`src/rtl/traffic_phase_scheduler.sv`:
```
// rtl/traffic_phase_scheduler.sv - demand-actuated round-robin phase scheduler for a 4-way junction
//
// Purpose: grants right-of-way to one of four approaches based on vehicle
// presence, enforcing min/max green, fixed yellow and all-red clearance, with
// emergency preemption towards a selected approach.
//
// Ports:
//   clk         system clock, rising edge
//   rst         asynchronous active-high reset
//   req[3:0]    vehicle presence per approach (bit i = approach i+1), level
//   emg_valid   emergency preempt request, level
//   emg_dir     preempt target approach (0 = r1 .. 3 = r4)
//   r1..r4      lamp per approach: 00 red, 01 yellow, 10 green
//   active_dir  approach currently (or last) holding right-of-way
//   green_on    high while any lamp is green
module traffic_phase_scheduler #(
  parameter int MIN_GREEN = 4,
  parameter int MAX_GREEN = 12,
  parameter int YELLOW    = 3,
  parameter int ALL_RED   = 1,
  parameter int CW        = 4
) (
  input  logic       clk,
  input  logic       rst,
  input  logic [3:0] req,
  input  logic       emg_valid,
  input  logic [1:0] emg_dir,
  output logic [1:0] r1,
  output logic [1:0] r2,
  output logic [1:0] r3,
  output logic [1:0] r4,
  output logic [1:0] active_dir,
  output logic       green_on
);

  localparam logic [CW-1:0] MIN_T = CW'(MIN_GREEN - 1);
  localparam logic [CW-1:0] MAX_T = CW'(MAX_GREEN - 1);
  localparam logic [CW-1:0] YEL_T = CW'(YELLOW - 1);
  localparam logic [CW-1:0] AR_T  = CW'(ALL_RED - 1);
  localparam logic [CW-1:0] AR_N  = CW'(ALL_RED);

  localparam logic [1:0] LAMP_RED = 2'b00;
  localparam logic [1:0] LAMP_YEL = 2'b01;
  localparam logic [1:0] LAMP_GRN = 2'b10;

  typedef enum logic [1:0] {IDLE, GREEN, YELLOW_S, ALLRED} state_t;

  state_t          state_q, state_d;
  logic [CW-1:0]   timer_q, timer_d;
  logic [1:0]      last_q, last_d;
  logic [1:0]      active_q, active_d;
  logic [3:0][1:0] lamp_q, lamp_d;
  logic            green_q, green_d;

  logic [1:0] winner;
  logic [1:0] idx;
  logic       found;
  logic       demand;
  logic       other;

  // Round-robin search starting just after the last served approach, so the
  // approach just served only wins again when nobody else is asking.
  always_comb begin
    winner = last_q + 2'd1;
    found  = 1'b0;
    idx    = 2'd0;
    for (int k = 0; k < 4; k++) begin
      idx = last_q + 2'(k + 1);
      if (!found && req[idx]) begin
        winner = idx;
        found  = 1'b1;
      end
    end
    if (emg_valid) winner = emg_dir;
  end

  assign demand = emg_valid | (|req);
  assign other  = |(req & ~(4'b0001 << active_q));

  always_comb begin
    state_d  = state_q;
    last_d   = last_q;
    active_d = active_q;
    timer_d  = timer_q + 1'b1;
    case (state_q)
      IDLE: begin
        if (demand) begin
          state_d  = GREEN;
          last_d   = winner;
          active_d = winner;
        end
      end
      GREEN: begin
        if (timer_q == MAX_T) timer_d = timer_q;
        if (emg_valid && (emg_dir != active_q))       state_d = YELLOW_S;
        else if (emg_valid)                           state_d = GREEN;
        else if ((timer_q >= MIN_T) && !req[active_q]) state_d = YELLOW_S;
        else if ((timer_q >= MAX_T) && other)         state_d = YELLOW_S;
      end
      YELLOW_S: begin
        if (timer_q == YEL_T) state_d = ALLRED;
      end
      ALLRED: begin
        if (timer_q == AR_T) begin
          if (demand) begin
            state_d  = GREEN;
            last_d   = winner;
            active_d = winner;
          end else begin
            state_d  = IDLE;
          end
        end
      end
      default: state_d = IDLE;
    endcase
    if (state_d != state_q) timer_d = '0;
    if (state_q == IDLE && state_d == IDLE) timer_d = '0;

    // Lamps are computed from the next state so they register alongside it.
    lamp_d = '0;
    if (state_d == GREEN)    lamp_d[active_d] = LAMP_GRN;
    if (state_d == YELLOW_S) lamp_d[active_d] = LAMP_YEL;
    green_d = (state_d == GREEN);
  end

  always_ff @(posedge clk or posedge rst) begin
    if (rst) begin
      state_q  <= IDLE;
      timer_q  <= '0;
      last_q   <= 2'd3;
      active_q <= 2'd0;
      lamp_q   <= '0;
      green_q  <= 1'b0;
    end else begin
      state_q  <= state_d;
      timer_q  <= timer_d;
      last_q   <= last_d;
      active_q <= active_d;
      lamp_q   <= lamp_d;
      green_q  <= green_d;
    end
  end

  assign r1         = lamp_q[0];
  assign r2         = lamp_q[1];
  assign r3         = lamp_q[2];
  assign r4         = lamp_q[3];
  assign active_dir = active_q;
  assign green_on   = green_q;

  // Safety invariants on the lamp outputs.
  logic [3:0][1:0] prev_lamp_q;
  logic [CW-1:0]   red_run_q;
  logic            all_red;
  logic            any_green;
  logic            prev_green;

  assign all_red    = (lamp_q == '0);
  assign any_green  = (lamp_q[0] == LAMP_GRN) | (lamp_q[1] == LAMP_GRN) |
                      (lamp_q[2] == LAMP_GRN) | (lamp_q[3] == LAMP_GRN);
  assign prev_green = (prev_lamp_q[0] == LAMP_GRN) | (prev_lamp_q[1] == LAMP_GRN) |
                      (prev_lamp_q[2] == LAMP_GRN) | (prev_lamp_q[3] == LAMP_GRN);

  always_ff @(posedge clk or posedge rst) begin
    if (rst) begin
      prev_lamp_q <= '0;
      red_run_q   <= AR_N;
    end else begin
      prev_lamp_q <= lamp_q;
      if (!all_red)          red_run_q <= '0;
      else if (red_run_q != AR_N) red_run_q <= red_run_q + 1'b1;
    end
  end

  always @(posedge clk) begin
    if (!rst) begin
      assert ((lamp_q[0] != LAMP_RED) + (lamp_q[1] != LAMP_RED) +
              (lamp_q[2] != LAMP_RED) + (lamp_q[3] != LAMP_RED) <= 1);
      for (int i = 0; i < 4; i++) begin
        assert (lamp_q[i] != 2'b11);
        if (prev_lamp_q[i] == LAMP_GRN && lamp_q[i] != LAMP_GRN)
          assert (lamp_q[i] == LAMP_YEL);
      end
      if (any_green && !prev_green) assert (red_run_q >= AR_N);
    end
  end

endmodule

```
`config.mk`:
```
export PLATFORM = ihp-sg13g2
export DESIGN_NAME = traffic_phase_scheduler
export DESIGN_NICKNAME = d
export VERILOG_FILES = /design/src/rtl/traffic_phase_scheduler.sv
export SDC_FILE = /design/constraint.sdc
export NUM_CORES = 1
export LEC_CHECK = 0
export ABC_CLOCK_PERIOD_IN_PS = 1800
export BUFFER_PORTS_ARGS = -buffer_cell sg13g2_buf_2
export CAP_MARGIN = 0
export CORE_UTILIZATION = 45
export CTS_BUF_LIST = sg13g2_buf_2
export DETAILED_ROUTE_END_ITERATION = 16
export PLACE_DENSITY = 0.67
export SLEW_MARGIN = 20
export SYNTH_ARGS = -nofsm -noshare
export SYNTH_HDL_FRONTEND = slang
export SYNTH_SLANG_ARGS = --single-unit
export TNS_END_PERCENT = 5
```
`constraint.sdc`:
```
create_clock -name clk -period 1.8 [get_ports clk]
set_clock_uncertainty 0.1 [all_clocks]
set_input_delay 0.36 -clock clk [delete_from_list [all_inputs] [get_ports clk]]
set_output_delay 0.36 -clock clk [all_outputs]
set_load 0.03 [all_outputs]
```
---- Word-level counts from Yosys, hierarchy flattened ----
Index checks and enable logic that the tools add are counted.
Widths: inputs -> output; s select.
storage, ports and cells
  bits in registers ....................... 19
  latch bits .............................. 0
  bits in writable memories ............... 0
  ROM bits ................................ 0
  input bits .............................. 9
  output and inout bits ................... 11
  word-level logic and storage cells ...... 99
  memories kept ........................... 0
cells by class
  add/subtract/negate cells ............... 4
  $mul .................................... 0
  divide/modulo/power cells ............... 0
  order comparisons ....................... 9
  eq/ne operators ......................... 11
  shifts and indexed selects .............. 1
  mux-type cells .......................... 40
  bitwise gates (word level) .............. 6
  reductions and logical operators ........ 19
operator list
  cell                 number
  $mux 2               16
  $lt 2x3->1 const B   6
  $mux 4               4
  $mux 8               2
  $bmux 1 s2           5
  $mux 1               9
  $and 4x4->4          2
  $logic_and 1x1->1    8
  $not 4->4            2
  $pmux 2 s2           2
  $pmux 2 s4           1
  $reduce_or 4->1      2
  $eq 2x2->1 const B   3
  $add 2x2->2 const B  2
  $add 4x1->4 const B  1
  $demux 2 s2          1
  $eq 2x1->1 const B   2
  $eq 4x2->1 const B   1
  $eq 4x4->1 const B   1
  $ge 4x2->1 const B   1
  $ge 4x4->1 const B   1
  $logic_not 1->1      4
  $logic_not 2->1      2
  $logic_not 4->1      1
  10 further kinds     11

---- Depth between registers and ports, before layout ----
Gate-level depths: netlist of run 1.
  depth after elaboration ................. 24
  depth in mapped cells ................... 8
  gate-level depth less buffers ........... 7

---- Worst setup path before layout of run 1 ----
No wires, ideal clock.
  path kind ............................... in2reg
  from .................................... input port req[2]
  to ...................................... register lamp_q (netlist bit r1[1])
  library setup time ...................... 0.118 ns
  arrival time ............................ 1.234 ns
  data required time ...................... 1.582 ns
  setup slack ............................. 0.348 ns
  stages on the path ...................... 7
  buffers on the path ..................... 1
  path through ............................ buf_4 -> mux2_1 -> nor4_1 -> nor4_1 -> or4_1 -> o21ai_1 -> and3_1
RTL lines
  item                  RTL line  RTL
  start, declared       25        input logic [3:0] req,
  end signal, assigned  139       lamp_q <= lamp_d;
  end, declared         52        logic [3:0][1:0] lamp_q, lamp_d;

==> qor.yml, run 1 <==
outcome:
  outcome: "completed"
drt:
  via_per_inst: 6.19
  wl_per_cell_um: 21.6
  drc: 0
  finalWirelength_mm: 4.01
  vias: 1146
  drtAntennaViolNets: 0
  drtIter0Drc: 63
  dr.pass1.iters: 5
sta:
  final-max-slew-violation-count: 0
  setup_violations: 0
  slew_headroom_pct: 89.4
  final-hold-violation-count: 0
  fanout_violations: 0
  rsz0062_at_grt: "no"
  fmax_mhz: 651
  min_period_over_period_pct: 85.4
  fin_ws_ns: 0.263
  setup_tns_ns: 0
  whs_ns: 0.279
  tightest_slew_ns: 0.267
  min_period_ns: 1.54
floorplanning:
  start_util_pct: 48.2
  coreArea_um2: 4870
  die_y_um: 107
  ioPinCount: 20
  die_width_um: 107
  rows: 18
  die_area_um2: 11500
  n_tap_cell: 0
placement:
  finalWeightedCongestion: 0.458
  hpwl_mm: 3.26
  post-place-ws_ns: 0.152
  io_buffers: 19
clock_tree:
  clkSlewWorstSetupHoldPaths_ns: 0.05
  cts_tree: "built"
  clk_latency_ns: 0.19
  cts_buffer_depth: 2
  clock-sinks: 19
  cts_root_buffer: "buf_2"
  ctsResizeCount: 0
  postCtsHoldBufs: 0
  ctsHtreeMaxLevel: 2
  post-cts-setup-buffers: 0
  numCtsBuffers: 5
global_routing:
  grt_pass1_wl_mm: 6.64
  grt_util_all_layers_pct: 5.18
  overflow: 0
  antenna_found_initial: 0
  grt_pass1_vias: 1179
  grt_max_degree: 9
critical_path:
  worstPathRequired_ns: 1.77
  crit_fanout: 6
  cp-start-kind: "flop"
  cp.arrival_ns: 1.51
  path_class: "reg2reg"
  r2r.worst_path.cells: 6
  setup.worst_path.end_class: "flop"
cells_and_area:
  n_fill_cell: 288
  area_growth_pct: 7.66
  regArea_um2: 931
  drive_gt1_share_pct: 14.6
  nets: 195
  multi_input_area_um2: 1230
  antennaDiodeCount: 0
yosys:
  synthXorXnorAreaFrac_pct: 1.86
  syn_area_um2: 2350
  syn_area_per_cell_um2: 15.0
  synth_comb_area_leader: "simple AND/OR/NAND/NOR gates"
  synth_simple_gate_area_share_pct: 29.1
  synth_compound_area_share_pct: 16.1
  syn-num-nets: 165
  synth_cells: 156
  synthMuxAreaShare_pct: 5.49
  synth_cell_types: 32
  yosysWarnings: 1
  ys_seq_area_share_pct: 39.7
  ys_ff_latch: 19
power_and_ir_drop:
  power_per_cell_area_nw_per_um2: 775
  ir_drop_v: 0.00378
  p_leak_nw: 157
run:
  max-cap-violations: 0
hold_path:
  min_path_cells: 3
  hp-class: "reg2reg"
through the flow:
step,power (mW),area [um2],util (%),cells
global placement,1.80,2470,50.9,179
finish,1.96,2530,51.9,185
detailed placement,1.82,2470,50.9,179
CTS,1.96,2530,51.9,185
global route,2.11,2530,51.9,185
floorplan,1.61,2350,-,156
cell usage in the layout (no fill, tap or decap):
cell,instances
and3_1,5
buf_2,24
inv_1,12
nor2b_1,6
nor3_1,6
or2_1,3
dfrbpq_1,19
xor2_1,2
nand2_1,11
nand4_1,1
a21o_1,6
mux4_1,1
and4_1,2
or3_2,1
nand3_1,2
a21oi_1,13
nand3b_1,1
or3_1,1
a221oi_1,3
o21ai_1,13
nand2b_1,9
mux2_1,5
or4_1,1
xnor2_1,1
inv_2,1
a22oi_1,2
buf_1,10
and2_1,7
nor2_1,11
nand2_2,1
nor4_1,5
path summary, 6_finish.rpt:
| path | from | endpoint | slack, ns |
|---|---|---|---|
| max | active_dir[1]$_DFF_PP0_ | r1[1]$_DFF_PP0_ | 0.26 |
| min | timer_q[0]$_DFFE_PP0P_ | timer_q[0]$_DFFE_PP0P_ | 0.28 |
| max reg2reg | active_dir[1]$_DFF_PP0_ | r1[1]$_DFF_PP0_ | 0.26 |
| min reg2reg | timer_q[0]$_DFFE_PP0P_ | timer_q[0]$_DFFE_PP0P_ | 0.28 |
| max in group asynchronous | rst | active_dir[0]$_DFF_PP0_ | 0.97 |
| min in group asynchronous | rst | r3[0]$_DFF_PP0_ | 0.40 |
cell type report:
type | count | area share [%]
inverters | 12 | 2.66
multi-input cells | 119 | 48.8
clock buffers | 5 | 1.80
repair buffers | 29 | 9.70
clock inverters | 1 | 0.216
flip-flops and latches | 19 | 36.9
worst max-delay path: stages (launching register included):
cell and delay [ns]:
dfrbpq_1 0.29, xor2_1 0.13, or2_1 0.13, a221oi_1 0.27, a21oi_1 0.13, o21ai_1 0.21, and3_1 0.17
Yosys cell counts:
master    instances  area share (%)
buf_8             4             4.0
xor2_1            2             1.2
a22oi_1           2            0.92
a21o_1            6             3.2
buf_1             1            0.31
mux4_1            1             1.6
or4_1             1            0.62
nand4_1           1            0.46
nor2_1           11             3.4
nand2_2           1            0.46
and3_1            5             2.7
nand2_1          11             3.4
and4_1            2             1.2
buf_4             1            0.62
or3_1             1            0.54
or3_2             1            0.62
o21ai_1          13             5.0
inv_1            11             2.6
or2_1             3             1.2
nor2b_1           6             2.3
nor4_1            5             2.3
inv_2             1            0.31
nand3_1           2            0.77
xnor2_1           1            0.62
a221oi_1          3             1.9
nand3b_1          1            0.54
dfrbpq_1         19              40
mux2_1            5             3.9
a21oi_1          13             5.0
and2_1            7             2.7
nand2b_1          9             3.5
nor3_1            6             2.3
kinds of logic after synthesis:
logic type / Yosys count
flops: 19
compound gates: 37
simple gates: 73
mux: 6
buf+inv: 18
xor+xnor: 3
flip-flops by register name (all words and copies together) (netlist names):
| signal | count |
|---|---|
| timer_q | 4 |
| active_dir | 2 |
| last_q | 2 |
| r1 | 2 |
| r2 | 2 |
| r3 | 2 |
| r4 | 2 |
| state_q | 2 |
| green_on | 1 |
routing by layer:
metal / part of all wire, % / wire length, um / track usage, % / up-vias
Metal3: 44 / 1770 / 8.21 / 18
Metal4: 1.9 / 76 / 0 / 4
Metal2: 54 / 2150 / 13.1 / 506
Metal1: - / - / - / 618
Metal5: 0.22 / 9 / 0 / -
report_power, final:
| group | internal [mW] | switching (mW) | total (mW) |
|---|---|---|---|
| Combinational | 0.387 | 0.492 | 0.879 |
| Clock | 0.0567 | 0.0830 | 0.140 |
| Sequential | 0.823 | 0.114 | 0.937 |
| Total | 1.27 | 0.689 | 1.96 |
No activity file was read; power rests on OpenSTA's default activity.
==> run 2, diff against run 1 <==
==> constraint.sdc (replaced) <==
create_clock -name clk -period 1.8 [get_ports clk]
set_clock_uncertainty 0.1 [all_clocks]
set_input_delay 0.45 -clock clk [delete_from_list [all_inputs] [get_ports clk]]
set_output_delay 0.45 -clock clk [all_outputs]
set_load 0.03 [all_outputs]
==> run 2 against run 1 <==
Worst hold slack lost 0.0053 ns; largest cell class unchanged; register-to-register slack gained 0.02 ns; die area stayed put; routed wire length is 1.0% lower; count of clock-buffer cells in the layout did not move; global-route usage is essentially flat; clock power is essentially flat; maximum frequency down 1.1%; setup slack got worse by 0.017 ns; sequential share of layout area did not move; first-iteration DRC count did not move; final cell count unchanged.
==> qor.yml, run 2 (same netlist as run 1, synthesis figures left out) <==
outcome:
  outcome: "completed"
power_and_ir_drop:
  power_per_cell_area_nw_per_um2: 772  # -0.39%
  p_leak_nw: 153  # -2.3%
  ir_drop_v: 0.00812  # +120%
critical_path:
  timing.rr.end: "r4[1]$_DFF_PP0_"
  critPathLaunch: "emg_dir[1]"
  r2r_slack_ns: 0.28  # +0.02 ns
  critPathCapture: "r4[1]$_DFF_PP0_"
  slowest_delay_ns: 0.26  # -0.03 ns
  path_class: "in2reg"
  timing.rr.start: "active_dir[1]$_DFF_PP0_"
  crit_fanout: 5  # -1
  setup.worst_path.end_class: "flop"
  crit_chain: "buf_2 > xor2_1 > or2_1 > a221oi_1 > a21oi_1 > o21ai_1 > and3_1"
  slowest_stage: "a221oi_1"
  cp.arrival_ns: 1.52  # about the same
  worstPathRequired_ns: 1.77  # about the same
  cp-start-kind: "primary input"
  r2r.worst_path.cells: 6  # unchanged
cells_and_area:
  largest_register_ffs: 4  # unchanged
  nets: 195  # unchanged
  final_cell_mix: "buf_2, dfrbpq_1, o21ai_1, a21oi_1, inv_1"
  final_common_cell: "buf_2"
  drive_gt1_share_pct: 14.6  # unchanged
  area_growth_pct: 7.66  # unchanged
  finish.utilization_pct: 51.9  # unchanged
  regArea_um2: 931  # unchanged
  largest_register: "timer_q"
  antennaDiodeCount: 0  # unchanged
  n_fill_cell: 302  # +4.9%
  multi_input_area_um2: 1230  # unchanged
sta:
  min_period_over_period_pct: 86.4  # +0.96 points
  fanout_violations: 0  # unchanged
  rsz0062_at_grt: "no"
  min_period_ns: 1.55  # +0.0174 ns
  slew_headroom_pct: 89.7  # +0.31 points
  final-max-slew-violation-count: 0  # unchanged
  setup_tns_ns: 0  # unchanged
  setup_violations: 0  # unchanged
  tightest_slew_ns: 0.259  # -0.00773 ns
  whs_ns: 0.274  # -0.00528 ns
  fmax_mhz: 643  # -1.1%
  final-hold-violation-count: 0  # unchanged
clock_tree:
  postCtsHoldBufs: 0  # unchanged
  ctsHtreeMaxLevel: 2  # unchanged
  ctsResizeCount: 0  # unchanged
  post-cts-setup-buffers: 0  # unchanged
  cts_buffer_depth: 2  # unchanged
  numCtsBuffers: 5  # unchanged
  clk_latency_ns: 0.18  # about the same
  clkSlewWorstSetupHoldPaths_ns: 0.05  # about the same
  cts_tree: "built"
  cts_root_buffer: "buf_2"
  clock-sinks: 19  # unchanged
global_routing:
  grt_max_degree: 9  # unchanged
  grt_pass1_wl_mm: 6.52  # -1.8%
  antenna_found_initial: 0  # unchanged
  overflow: 0  # unchanged
  grt_util_all_layers_pct: 5.18  # +0.0092 points
  grt_pass1_vias: 1150  # -2.5%
floorplanning:
  ioPinCount: 20  # unchanged
  coreArea_um2: 4870  # unchanged
  n_tap_cell: 0  # unchanged
  start_util_pct: 48.2  # unchanged
  rows: 18  # unchanged
  die_area_um2: 11500  # unchanged
  die_y_um: 107  # unchanged
  die_width_um: 107  # unchanged
drt:
  drc: 0  # unchanged
  wl_per_cell_um: 21.4  # -1.0%
  finalWirelength_mm: 3.96  # -1.0%
  metal2_length_mm: 2.09  # -2.4%
  vias: 1138  # -0.70%
  wl_metal4_um: 72  # -5.3%
  via_per_inst: 6.15  # -0.70%
  drtIter0Drc: 63  # unchanged
  dr.pass1.iters: 4  # -1
  drtAntennaViolNets: 0  # unchanged
  metal3WireLength_mm: 1.80  # +1.4%
placement:
  hpwl_mm: 3.19  # -2.1%
  io_buffers: 19  # unchanged
  finalWeightedCongestion: 0.458  # about the same
run:
  max-cap-violations: 0  # unchanged
hold_path:
  hp-class: "reg2reg"
[run 2: cell counts in the layout (fill, tap and decap cells not counted)]
No cell type changed its count.
[run 2: layer usage]
metal | global-route usage, % | share of wire, %
Metal2 | 12.7 | 53
Metal3 | 8.31 | 45
Metal4 | 0.256 | 1.8
Metal5 | 0 | 0
[run 2: final cells by class]
cell class	count	area share (%)
multi-input cells	119	48.8
flip-flops and latches	19	36.9
repair buffers	29	9.70
inverters	12	2.66
clock buffers	5	1.80
clock inverters	1	0.216
[run 2: worst min path at each step]
stage,start,to,slack [ns],cells past startpoint
floorplan,timer_q[0]$_DFFE_PP0P_,timer_q[0]$_DFFE_PP0P_,0.22,3
global placement,timer_q[0]$_DFFE_PP0P_,timer_q[1]$_DFFE_PP0P_,0.25,2
detailed placement,timer_q[0]$_DFFE_PP0P_,timer_q[1]$_DFFE_PP0P_,0.26,2
CTS,timer_q[0]$_DFFE_PP0P_,timer_q[1]$_DFFE_PP0P_,0.28,2
global route,timer_q[1]$_DFFE_PP0P_,timer_q[0]$_DFFE_PP0P_,0.31,2
finish,timer_q[0]$_DFFE_PP0P_,timer_q[1]$_DFFE_PP0P_,0.27,2
[run 2: report_power, final]
group          switching [mW]  internal (mW)
Clock                  0.0812         0.0567
Sequential              0.120          0.823
Combinational           0.481          0.387
[run 2: worst max-delay path, delay by kind of cell]
kind / cells / cell delay (ns)
buffers and inverters: 1 / 0.07
and+or+nand+nor: 2 / 0.30
AOI/OAI and AO/OA: 3 / 0.58
xor gates and xnor gates: 1 / 0.11
[run 2: stage by stage]
stage	instances	total power, mW	setup WS (ns)	area, um2
floorplan	156	1.61	0.258	2350
CTS	185	1.96	0.274	2530
finish	185	1.95	0.246	2530
global placement	179	1.80	0.0866	2470
global route	185	2.10	0.0966	2530
detailed placement	179	1.82	0.0744	2470
